==> src/rtl/video_timing_gen.sv <==
// Video timing generator: PLL-lock gated raster counters with registered sync/DE outputs.
module video_timing_gen #(
  parameter int unsigned H_ACTIVE = 640,
  parameter int unsigned H_FP     = 16,
  parameter int unsigned H_SYNC   = 96,
  parameter int unsigned H_BP     = 48,
  parameter int unsigned V_ACTIVE = 480,
  parameter int unsigned V_FP     = 10,
  parameter int unsigned V_SYNC   = 2,
  parameter int unsigned V_BP     = 33,
  parameter int unsigned SETTLE   = 1024
) (
  input  logic       clki,
  input  logic       rst,
  input  logic       pll_locked,
  output logic       running,
  output logic       hsync,
  output logic       vsync,
  output logic       de,
  output logic [9:0] x,
  output logic [9:0] y,
  output logic       frame_start
);

  localparam int unsigned H_TOTAL = H_ACTIVE + H_FP + H_SYNC + H_BP;
  localparam int unsigned V_TOTAL = V_ACTIVE + V_FP + V_SYNC + V_BP;
  localparam int unsigned SW      = (SETTLE > 1) ? $clog2(SETTLE) : 1;

  localparam logic [9:0] H_ACT_L  = 10'(H_ACTIVE);
  localparam logic [9:0] H_SBEG_L = 10'(H_ACTIVE + H_FP);
  localparam logic [9:0] H_SEND_L = 10'(H_ACTIVE + H_FP + H_SYNC);
  localparam logic [9:0] H_LAST_L = 10'(H_TOTAL - 1);
  localparam logic [9:0] V_ACT_L  = 10'(V_ACTIVE);
  localparam logic [9:0] V_SBEG_L = 10'(V_ACTIVE + V_FP);
  localparam logic [9:0] V_SEND_L = 10'(V_ACTIVE + V_FP + V_SYNC);
  localparam logic [9:0] V_LAST_L = 10'(V_TOTAL - 1);
  localparam logic [SW-1:0] SETTLE_LAST = SW'(SETTLE - 1);

  typedef enum logic [1:0] {
    S_WAIT_LOCK,
    S_SETTLE,
    S_RUN
  } state_t;

  state_t        state_q, state_d;
  logic [1:0]    sync_q;
  logic          lock_s;
  logic [SW-1:0] settle_q, settle_d;
  logic [9:0]    hc_q, hc_d;
  logic [9:0]    vc_q, vc_d;

  logic          run;
  logic          running_d, hsync_d, vsync_d, de_d, frame_start_d;
  logic [9:0]    x_d, y_d;

  assign lock_s = sync_q[1];

  // Next state, settle counter and raster counters; counters stay at zero outside RUN
  // so the first RUN cycle always starts a fresh frame at (0,0).
  always_comb begin
    state_d  = state_q;
    settle_d = settle_q;
    hc_d     = '0;
    vc_d     = '0;
    unique case (state_q)
      S_WAIT_LOCK: begin
        settle_d = '0;
        if (lock_s) state_d = S_SETTLE;
      end
      S_SETTLE: begin
        if (!lock_s) begin
          state_d = S_WAIT_LOCK;
        end else if (settle_q == SETTLE_LAST) begin
          state_d = S_RUN;
        end else begin
          settle_d = settle_q + 1'b1;
        end
      end
      S_RUN: begin
        if (!lock_s) begin
          state_d = S_WAIT_LOCK;
        end else if (hc_q == H_LAST_L) begin
          hc_d = '0;
          vc_d = (vc_q == V_LAST_L) ? '0 : vc_q + 1'b1;
        end else begin
          hc_d = hc_q + 1'b1;
          vc_d = vc_q;
        end
      end
      default: state_d = S_WAIT_LOCK;
    endcase
  end

  // Output decode from the current raster position; registered below for one-cycle latency.
  always_comb begin
    run           = (state_q == S_RUN);
    running_d     = run;
    de_d          = run && (hc_q < H_ACT_L) && (vc_q < V_ACT_L);
    hsync_d       = !(run && (hc_q >= H_SBEG_L) && (hc_q < H_SEND_L));
    vsync_d       = !(run && (vc_q >= V_SBEG_L) && (vc_q < V_SEND_L));
    x_d           = run ? hc_q : '0;
    y_d           = run ? vc_q : '0;
    frame_start_d = run && (hc_q == '0) && (vc_q == '0);
  end

  always_ff @(posedge clki) begin
    if (rst) begin
      sync_q      <= '0;
      state_q     <= S_WAIT_LOCK;
      settle_q    <= '0;
      hc_q        <= '0;
      vc_q        <= '0;
      running     <= 1'b0;
      hsync       <= 1'b1;
      vsync       <= 1'b1;
      de          <= 1'b0;
      x           <= '0;
      y           <= '0;
      frame_start <= 1'b0;
    end else begin
      sync_q      <= {sync_q[0], pll_locked};
      state_q     <= state_d;
      settle_q    <= settle_d;
      hc_q        <= hc_d;
      vc_q        <= vc_d;
      running     <= running_d;
      hsync       <= hsync_d;
      vsync       <= vsync_d;
      de          <= de_d;
      x           <= x_d;
      y           <= y_d;
      frame_start <= frame_start_d;
    end
  end

endmodule

==> config.mk <==
export PLATFORM = asap7
export DESIGN_NAME = video_timing_gen
export DESIGN_NICKNAME = d
export VERILOG_FILES = /design/src/rtl/video_timing_gen.sv
export SDC_FILE = /design/constraint.sdc
export NUM_CORES = 1
export LEC_CHECK = 0
export BUFFER_PORTS_ARGS = -buffer_cell BUFx2_ASAP7_75t_R
export CAP_MARGIN = 20
export CORE_MARGIN = 1
export CORE_UTILIZATION = 40
export CORNER = BC
export DETAILED_ROUTE_END_ITERATION = 12
export GPL_TIMING_DRIVEN = 0
export SYNTH_ARGS = -nofsm -noshare
export SYNTH_HDL_FRONTEND = slang
export SYNTH_SLANG_ARGS = --single-unit
==> constraint.sdc <==
# times in ps, capacitances in fF
create_clock -name clki -period 190 [get_ports clki]
set_input_delay 0 -clock clki [delete_from_list [all_inputs] [get_ports clki]]
set_output_delay 0 -clock clki [all_outputs]
set_load 2 [all_outputs]
Yosys cells after proc, flatten, opt, wreduce, memory -nomap -nowiden
Cells that the tools add are included.

Register bits: 59. Output and inout bits: 25. Word-level logic and storage cells: 61.

$add $sub $neg: 3. Order comparisons: 6. Eq/ne operators: 10. Mux-type cells: 9. Bitwise gates (word level): 2. Reductions and logical operators: 19.

Operators with widths (count): adder 10 x 1 -> 10 bit, second input constant (3); == test 10 bit, second input constant (3); two-way mux 10 bit (3); zero test 10 bit (2); less-than comparator 10 bit, second input constant (2); less-than comparator 10 x 9 -> 1 bit, second input constant (2); case mux 10 bit (2 select lines) (1); >= comparator 10 bit, second input constant (1); >= comparator 10 x 9 -> 1 bit, second input constant (1); logical AND 1 bit (8); two-way mux 2 bit (4); != test 2 bit, second input constant (4); case mux 2 bit (3 select lines) (1); AND reduction 3 bit (2); OR reduction 4 bit (1); != test 3 bit, second input constant (1); OR reduction 3 bit (1); == test 2 x 1 -> 1 bit, second input constant (1); == test 2 bit, second input constant (1); zero test 1 bit (2); zero test 2 bit (1); inverter 1 bit (2); nonzero test 2 bit (1); OR reduction 2 bit (1).

Depth between registers and ports, before layout
Gate-level depths: netlist of the first run.

Depth in word-level cells: 4. Depth in mapped cells: 6. Depth with buffers taken out: 5.

Least setup slack after synthesis of the first run
Ideal clock, no wire load.

Kind: flip-flop to flip-flop. From: register hc_q[4]. To: register vc_q[0]. Data arrival time: 196.2 ps. Required time: 175.0 ps. Setup slack: -21.2 ps. Stages on the path, launching flop included: 6. Buffers on the path: 1. Cells stage by stage: DFFHQNx1 > OR5x1 > OR5x1 > BUFx6f > XOR2x2 > AND2x2.

Longest elaborated chain between the ends: 1.

Ends and longest elaborated chain: start, declared (line 49) `logic [9:0] hc_q, hc_d;`; start signal, assigned (line 111) `hc_q <= '0;`; start signal, assigned (line 124) `hc_q <= hc_d;`; == test 10 bit (line 82) `end else if (hc_q == H_LAST_L) begin`; end signal, assigned (line 125) `vc_q <= vc_d;`; end, declared (line 50) `logic [9:0] vc_q, vc_d;`.

Every way passes these cells. A chain may end at the register's enable or synchronous reset.

Final worst setup path of the first run
From: register hc_q[2]. To: register vc_q[0].

Same word-level chain as after synthesis.

==> results of run 1 <==
## final timing paths
path | depth (start not counted) | slack [ps] | start | end
setup / recovery | 5 | -2 | hc_q[2]$_SDFF_PP0_ | vc_q[0]$_SDFFE_PP0P_
hold / removal | 6 | 10 | rst | settle_q[6]$_SDFFE_PP0P_
setup reg to reg | 5 | -2 | hc_q[2]$_SDFF_PP0_ | vc_q[0]$_SDFFE_PP0P_
hold reg to reg | 1 | 40 | settle_q[7]$_SDFFE_PP0P_ | settle_q[7]$_SDFFE_PP0P_
## kinds of logic after synthesis
family / after synthesis / share of synthesized area
xor+xnor: 5 / 0.0217
compound gates: 35 / 0.121
buf+inv: 64 / 0.0972
flops: 59 / 0.465
simple gates: 119 / 0.296
## routing by layer
metal,global-route usage,part of all wire,wire [um]
M2,0.129,0.42,256
M3,0.114,0.49,296
M4,0.0177,0.062,38
M5,0.0233,0.031,19
M6,0,0,0
M7,0,0,0
## sequential cells by signal (all words and copies together) (netlist names)
| register | flops |
|---|---|
| de | 1 |
| frame_start | 1 |
| hc_q | 10 |
| hsync | 1 |
| running | 1 |
| settle_q | 10 |
| state_q | 2 |
| sync_q | 2 |
| vc_q | 10 |
| vsync | 1 |
| x | 10 |
| y | 10 |
## cells in the final DEF, fill, tap and decap left out, types with 2 or more instances in the layout
| cell type | synthesis | final |
|---|---|---|
| BUFx2 | 16 | 59 |
| DFFHQNx1 | 59 | 56 |
| INVx1 | 43 | 42 |
| AND3x1 | 25 | 25 |
| OR3x1 | 23 | 23 |
| NOR2x1 | 20 | 20 |
| OR4x1 | 14 | 14 |
| OAI21x1 | 14 | 14 |
| AND2x2 | 14 | 14 |
| BUFx3 | 1 | 13 |
| NAND2x1 | 8 | 8 |
| OA211x2 | 5 | 5 |
| AO32x1 | 5 | 5 |
| OR5x1 | 5 | 4 |
| AND4x1 | 4 | 4 |
| XOR2x2 | 4 | 4 |
| OR2x2 | 3 | 3 |
| AOI221x1 | 3 | 3 |
| BUFx4f | 1 | 3 |
| DFFHQNx2 | 0 | 3 |
| BUFx6f | 2 | 2 |
| AOI21x1 | 2 | 2 |
| INVx3 | 0 | 2 |
| AO21x1 | 2 | 2 |
| AND5x1 | 2 | 2 |
| OA21x2 | 2 | 2 |
| BUFx12 | 0 | 2 |
## per-stage QoR
stage          cells   util  instance area [um2]
6_report         413  0.493                 44.6
5_1_grt          413  0.493                 44.6
3_3_place_gp     378  0.454                 41.0
2_1_floorplan    282      -                 37.1
4_1_cts          413  0.494                 44.6
3_5_place_dp     378  0.454                 41.0
## worst reg2reg max path, stage by stage, from the launching register on
cell,delay [ps]
DFFHQNx2,47
OR5x1,37
OR5x2,44
BUFx6f,20
XOR2x2,23
AND2x2,14
## cell type report
class                   instances  share of cell area
multi-input cells             159               0.365
plain buffers                  18              0.0330
flip-flops and latches         59               0.387
clock buffers                  15              0.0429
inverters                      44              0.0442
clock inverters                 1             0.00164
well taps                      70              0.0458
repair buffers                 47              0.0808
## power groups by stage
stage	Sequential (mW)	Clock, mW	Combinational [mW]
after detailed placement	0.485	0	0.0124
after floorplan	0.485	0	0.0108
final	0.466	0.422	0.0165
after CTS	0.466	0.426	0.0164
after global routing	0.466	0.440	0.0173
after global placement	0.485	0	0.0124
## repair_timing
item / 4_1_cts / 5_1_grt
setup buffers: 10 / 2
gates cloned: 1 / 0
pin swaps: 9 / 2
hold buffers: 8 / 0
hold endpoints to repair: 10 / 0
resized for setup: 5 / 2
endpoints found under the setup margin: 17 / 14
==> metrics.md, run 1 <==
| Metric | Value |
|---|---|
| Final WL | 610 um |
| Post-Syn Area | 37.0 um2 |
| Area delta synth->final | 20.3% |
| Top cells by area, synth | DFFHQNx1 46%, AND3x1 5.9%, OR3x1 5.4% |
| Hold WS | 10.3 ps |
| Critical path data required time | 227 ps |
| Worst-path clk slew | 23 ps |
| Core footprint | 90.3 um2 |
| Worst min-delay path category | input pin to flip-flop |
| Vias per cell | 5.96 |
| Largest net degree at the start of global routing | 11 |
| Die ar. | 135 um2 |
| Failing checks | negative setup slack |
| Vias in the first global route | 2330 |
| Net count after synthesis | 285 |
| Yosys top cell area share | 0.465 |
| Final #Nets | 341 |
| MaxCap Viol Count | 0 |
| Top_reg_cell synth | DFFHQNx1 |
| Asr flop ratio synth | 0 |
| Cell variety after synth | 29 |
| Number of port buffers | 26 |
| # DRC | 0 |
| Setup-failing EPs final | 2 |
| Crit path time final | 192 ps |
| P per Cell Area | 20300 nW/um2 |
| Syn_area_per_cell | 0.131 um2 |
| DR WL/cell | 1.48 um |
| Clock sinks | 59 |
| # fillers | 465 |
| Maximum buffer depth of the clock tree | 2 |
| Initial DRC count | 60 |
| Mapped Cells | 282 |
| Combinational power share | 0.018 |
| WP data arrival | 228 ps |
| Total gr overflow | 0 |
| CP max-delay cell | DFFHQNx2 |
| Sum of negative setup slack | -3.12 ps |
| P_sw | 0.188 mW |
| TritonCTS clock tree | built |
| Syn. warnings | 1 |
| Worst setup EP type | flip-flop |
| CP Buf/Inv Count | 1 |
| Gpl congestion | 0.504 |
| Relative slew margins | 0.823 |
| Clk root buf | BUFx2 |
| Post-synthesis register bit count | 59 |
| First-pass GRT wire length | 1030 um |
| Sequential cell area | 17.2 um2 |
| CP max FO | 5 |
| Setup slack after layout | -1.75 ps |
| Leakage Power | 29.0 nW |
| Share of cells above drive strength 1 | 0.344 |
| N_diodes | 0 |
| Sequential share of power | 0.515 |
| Post-synth top cells | 59 x DFFHQNx1, 43 x INVx1, 25 x AND3x1, 23 x OR3x1, 20 x NOR2x1 |
| Fmax | 5220 MHz |
| Clk Latency, worst-skew pair | 45 ps |
| Rows | 35 |
| DR vias | 2461 |
| Htree depth | 3 |
| Pwr Total | 0.904 mW |
| Final Hold Viols | 0 |
| DIE HEIGHT | 11.6 um |
| Worst path max stage delay | 47 ps |
| Final worst path period share | 1.01 |
| Slew Limit Fails | 0 |
| Multi-input gate area | 16.2 um2 |
| Top Ports | 28 |
| RSZ-0062 raised after global routing | true |
| Overall Global Routing Usage | 0.0580 |
| Clk_skew | 3.27 ps |
| Sequential fraction of the synthesis area | 0.465 |
| Initial Util | 0.410 |
| Status | complete, but fails checks |
| CP Launch Type | flip-flop |
| Total clock buffers created by CTS | 9 |
| Slew @ Worst Pin | 56.7 ps |
| Yosys top cell by area | DFFHQNx1 |
| Count leader, synth | DFFHQNx1 |
| Clk pwr share | 0.467 |
| CP cell instances | OR5x1, OR5x2, BUFx6f, XOR2x2, AND2x2 |
| Pre-CTS setup slack | -28.6 ps |
| Delay-heaviest family, CP | simple AND/OR/NAND/NOR gates |
| Peak VDD IR | 5.91 mV |
| Die width | 11.6 um |
| Internal power | 0.717 mW |
| Dpl hpwl | 405 um |
| Kind of critical path | flip-flop to flip-flop |
| Drt first pass iters | 3 |
| Post-route ant nets | 0 |
| Sw frac | 0.208 |
Power figures use the tool's default switching activity.
==> run 2, diff against run 1 <==
- CORE_MARGIN: 1 -> 1.2
==> metrics.md, run 2 (same netlist as run 1, synthesis figures left out) <==
| Metric | Value |
|---|---|
| Worst min-delay path category | input pin to flip-flop |
| Multi-input gate area | 16.2 um2 |
| Dpl hpwl | 414 um |
| Total clock buffers created by CTS | 9 |
| Final WL | 624 um |
| Number of port buffers | 26 |
| R2r startpoint | hc_q[3]$_SDFF_PP0_ |
| Worst path max stage delay | 45 ps |
| CP Launch Type | flip-flop |
| Total gr overflow | 0 |
| Commonest non-fill, non-tap cell in the layout | BUFx2 |
| # DRC | 0 |
| P per Cell Area | 18000 nW/um2 |
| MaxCap Viol Count | 0 |
| Top Ports | 28 |
| DR WL/cell | 1.52 um |
| Reg2Reg Depth | 5 |
| Worst Hold Endpoint | settle_q[6]$_SDFFE_PP0P_ |
| Final Hold Viols | 0 |
| Critical path data required time | 233 ps |
| Area delta synth->final | 18.1% |
| First-pass GRT wire length | 1040 um |
| Slew Limit Fails | 0 |
| # fillers | 470 |
| CP max FO | 5 |
| RSZ-0062 raised after global routing | true |
| M3 wire length | 301 um |
| Clk root buf | BUFx2 |
| Fmax | 5140 MHz |
| CP max-delay cell | DFFHQNx2 |
| R2R setup slack | -5 ps |
| Clk_skew | 3.60 ps |
| Die width | 12.0 um |
| Final #Nets | 339 |
| Failing checks | negative setup slack |
| WL M4 | 40 um |
| Overall Global Routing Usage | 0.0544 |
| Routed M2 length | 260 um |
| Hold WS | 11.1 ps |
| Hold_sp | rst |
| Initial DRC count | 83 |
| WP data arrival | 238 ps |
| Crit path time final | 195 ps |
| Clock sinks | 59 |
| Kind of critical path | flip-flop to flip-flop |
| Vias in the first global route | 2311 |
| CP cell instances | OR5x1, OR5x2, BUFx3, OA31x2, OA211x2 |
| Htree depth | 3 |
| Peak VDD IR | 5.13 mV |
| Setup slack after layout | -4.55 ps |
| Setup-failing EPs final | 1 |
| Hold path depth | 6 |
| Gpl congestion | 0.513 |
| DR vias | 2519 |
| Status | complete, but fails checks |
| Slew @ Worst Pin | 56.3 ps |
| Clk Latency, worst-skew pair | 45 ps |
| Worst-path clk slew | 22 ps |
| Die ar. | 145 um2 |
| Vias per cell | 6.13 |
| Drt first pass iters | 2 |
| Sum of negative setup slack | -4.55 ps |
| N_diodes | 0 |
| Relative slew margins | 0.824 |
| Leakage Power | 27.9 nW |
| Crit Reg-Reg Endpoint | vc_q[2]$_SDFFE_PP0P_ |
| Core footprint | 90.3 um2 |
| Maximum buffer depth of the clock tree | 2 |
| Most frequent cells in the layout | 63 x BUFx2, 56 x DFFHQNx1, 42 x INVx1 |
| Rows | 35 |
| DIE HEIGHT | 12.0 um |
| Largest net degree at the start of global routing | 11 |
| Post-route ant nets | 0 |
| Initial Util | 0.410 |
| Share of cells above drive strength 1 | 0.340 |
| Final worst path period share | 1.02 |
| TritonCTS clock tree | built |
| Sequential cell area | 17.2 um2 |
| Worst setup EP type | flip-flop |
-- run 2: cell types whose count changed in the layout (fill, tap and decap cells not counted), sizes merged --
cell  change
BUF       -2
-- run 2: power breakdown --
group | internal, mW | switching [mW] | total (mW) | leakage [nW]
Clock | 0.140 | 0.167 | 0.306 | 0.930
Sequential | 0.465 | 0.000855 | 0.466 | 9.78
Combinational | 0.00867 | 0.00812 | 0.0168 | 17.2
Total | 0.614 | 0.176 | 0.789 | 27.9
-- run 2: repair_timing --
item	in CTS	in global routing
setup buffers	8	2
resized for setup	3	3
setup endpoints to repair	17	12
pin swaps	5	4
hold endpoints to repair	10	0
cloned	0	1
hold buffers	8	0
-- run 2: area by class of cell --
class,count,share of cell area
sequential,59,0.394
tap,70,0.0467
inverter,44,0.0450
timing repair buffer,45,0.0783
multi-input combinational,159,0.371
clock buffer,15,0.0297
buffer,18,0.0330
clock inverter,1,0.00167
-- run 2: worst max-delay path: cells and delay by family (launching register included) --
kind	cells	cell delay, ps
compound gates	2	49
buf+inv	1	19
flops	1	45
simple gates	2	80
-- run 2: stage by stage --
step | worst slack (ps) | area [um2] | power [mW] | utilization | cells
6_report | -4.55 | 43.7 | 0.789 | 0.484 | 411
5_1_grt | -8.26 | 43.7 | 0.809 | 0.484 | 411
4_1_cts | -9.45 | 43.7 | 0.794 | 0.484 | 410
3_5_place_dp | -27.5 | 41.0 | 0.498 | 0.454 | 378
3_3_place_gp | -27.7 | 41.0 | 0.498 | 0.454 | 378
2_1_floorplan | -16.5 | 37.1 | 0.496 | - | 282
-- run 2: worst max-delay path by stage --
stage / start / endpoint / slack, ps / cells past startpoint
3_3_place_gp: hc_q[4]$_SDFF_PP0_ / vc_q[0]$_SDFFE_PP0P_ / -28 / 5
3_5_place_dp: hc_q[4]$_SDFF_PP0_ / vc_q[0]$_SDFFE_PP0P_ / -28 / 5
2_1_floorplan: hc_q[4]$_SDFF_PP0_ / vc_q[0]$_SDFFE_PP0P_ / -16 / 5
6_report: hc_q[3]$_SDFF_PP0_ / vc_q[2]$_SDFFE_PP0P_ / -5 / 5
5_1_grt: hc_q[3]$_SDFF_PP0_ / vc_q[2]$_SDFFE_PP0P_ / -8 / 5
4_1_cts: hc_q[0]$_SDFF_PP0_ / vc_q[0]$_SDFFE_PP0P_ / -9 / 6
-- run 2: per-layer routing --
| layer | up-vias | share of wire | track usage |
|---|---|---|---|
| M7 | - | 0 | 0 |
| M6 | 0 | 0 | 0 |
| M5 | 0 | 0.035 | 0.0243 |
| M4 | 24 | 0.064 | 0.0176 |
| M3 | 101 | 0.48 | 0.106 |
| M2 | 1337 | 0.42 | 0.118 |
| M1 | 1057 | - | - |
==> run 3, diff against run 2 <==
- CORE_MARGIN: 1.2 -> 1.5
==> metrics.md, run 3 (same netlist as run 1, synthesis figures left out) <==
| Metric | Value |
|---|---|
| DIE HEIGHT | 12.6 um |
| Final WL | 623 um |
| Area delta synth->final | 20.9% |
| MaxCap Viol Count | 0 |
| Clk Latency, worst-skew pair | 45 ps |
| Combinational power share | 0.017 |
| Crit path time final | 191 ps |
| Dpl hpwl | 419 um |
| Slew Limit Fails | 0 |
| Final #Nets | 339 |
| DR WL/cell | 1.52 um |
| Most frequent cells in the layout | 58 x BUFx2, 54 x DFFHQNx1, 42 x INVx1 |
| Final worst path period share | 1.01 |
| Setup slack after layout | -0.974 ps |
| Relative slew margins | 0.858 |
| WP data arrival | 236 ps |
| Gpl congestion | 0.498 |
| WL M4 | 35 um |
| TritonCTS clock tree | built |
| Htree depth | 3 |
| Peak VDD IR | 5.47 mV |
| Routed M2 length | 270 um |
| # DRC | 0 |
| CP max FO | 5 |
| Drt first pass iters | 2 |
| P_sw | 0.186 mW |
| Pwr Total | 0.958 mW |
| Share of cells above drive strength 1 | 0.346 |
| Slew @ Worst Pin | 45.6 ps |
| First-pass GRT wire length | 1010 um |
| Initial Util | 0.410 |
| Vias in the first global route | 2272 |
| Sequential share of power | 0.486 |
| Clk root buf | BUFx2 |
| M3 wire length | 300 um |
| DR vias | 2451 |
| Die width | 12.6 um |
| Total clock buffers created by CTS | 9 |
| Largest net degree at the start of global routing | 11 |
| Fmax | 5240 MHz |
| Initial DRC count | 108 |
| Total gr overflow | 0 |
| Worst min-delay path category | input pin to flip-flop |
| Worst-path clk slew | 23 ps |
| Kind of critical path | flip-flop to flip-flop |
| Core footprint | 90.3 um2 |
| Sw frac | 0.194 |
| Pre-CTS setup slack | -28.1 ps |
| Clock sinks | 59 |
| Worst setup EP type | flip-flop |
| Failing checks | negative setup slack |
| CP Launch Type | flip-flop |
| Top Ports | 28 |
| P per Cell Area | 21400 nW/um2 |
| Internal power | 0.772 mW |
| Critical path data required time | 235 ps |
| Setup-failing EPs final | 2 |
| Die ar. | 159 um2 |
| Final Hold Viols | 0 |
| Number of port buffers | 26 |
| # fillers | 467 |
| Post-route ant nets | 0 |
| Hold WS | 10.5 ps |
| Commonest non-fill, non-tap cell in the layout | BUFx2 |
| Leakage Power | 29.0 nW |
| Clk_skew | 3.78 ps |
| Maximum buffer depth of the clock tree | 2 |
| RSZ-0062 raised after global routing | true |
| Multi-input gate area | 16.4 um2 |
| Clk pwr share | 0.497 |
| N_diodes | 0 |
| Vias per cell | 5.96 |
| Rows | 35 |
| Status | complete, but fails checks |
| Overall Global Routing Usage | 0.0479 |
| Sequential cell area | 17.3 um2 |
run 3: metal layers:
layer,up-vias,track usage,share of wire
M1,1056,-,-
M2,1284,0.106,0.43
M3,87,0.0928,0.48
M4,24,0.0157,0.056
M5,0,0.0194,0.026
M6,0,0,0
M7,-,0,0
run 3: power groups by stage:
stage,clock network (mW),logic [mW],registers (mW)
floorplan,0,0.0108,0.485
global placement,0,0.0123,0.485
detailed placement,0,0.0124,0.485
CTS,0.478,0.0165,0.466
global route,0.494,0.0173,0.466
finish,0.476,0.0165,0.466
run 3: area by class of cell:
| type | count | area share |
|---|---|---|
| well taps | 70 | 0.0456 |
| repair buffers | 45 | 0.0765 |
| clock buffers | 16 | 0.0505 |
| plain buffers | 18 | 0.0326 |
| flip-flops and latches | 59 | 0.386 |
| multi-input cells | 159 | 0.365 |
| inverters | 44 | 0.0439 |
run 3: critical path: stages (launching register included):
cell and delay (ps):
DFFHQNx2 45, OR5x1 37, OR5x1 42, BUFx3 21, OA31x2 19, OA211x2 27
run 3: stage by stage:
step,util,std cells,setup TNS [ps],instance area [um2]
after floorplan,-,282,-106,37.1
after global placement,0.454,378,-282,41.0
after detailed placement,0.454,378,-288,41.0
after CTS,0.495,411,-60.6,44.7
after global routing,0.496,411,-33.4,44.8
final,0.496,411,-1.92,44.8
run 3: worst paths after layout:
check | from | end | slack (ps) | cells past startpoint
worst min-delay path | rst | settle_q[6]$_SDFFE_PP0P_ | 11 | 6
worst min register to register | settle_q[7]$_SDFFE_PP0P_ | settle_q[7]$_SDFFE_PP0P_ | 40 | 1
worst max-delay path | hc_q[4]$_SDFF_PP0_ | vc_q[2]$_SDFFE_PP0P_ | -1 | 5
worst max register to register | hc_q[4]$_SDFF_PP0_ | vc_q[2]$_SDFFE_PP0P_ | -1 | 5
run 3: repair_timing:
action | 4_1_cts | 5_1_grt
cloned | 0 | 1
endpoints found under the hold margin | 10 | 0
pin swaps | 3 | 6
gates resized for setup | 3 | 6
hold buffers | 8 | 0
setup endpoints to repair | 17 | 14
setup buffers | 9 | 1
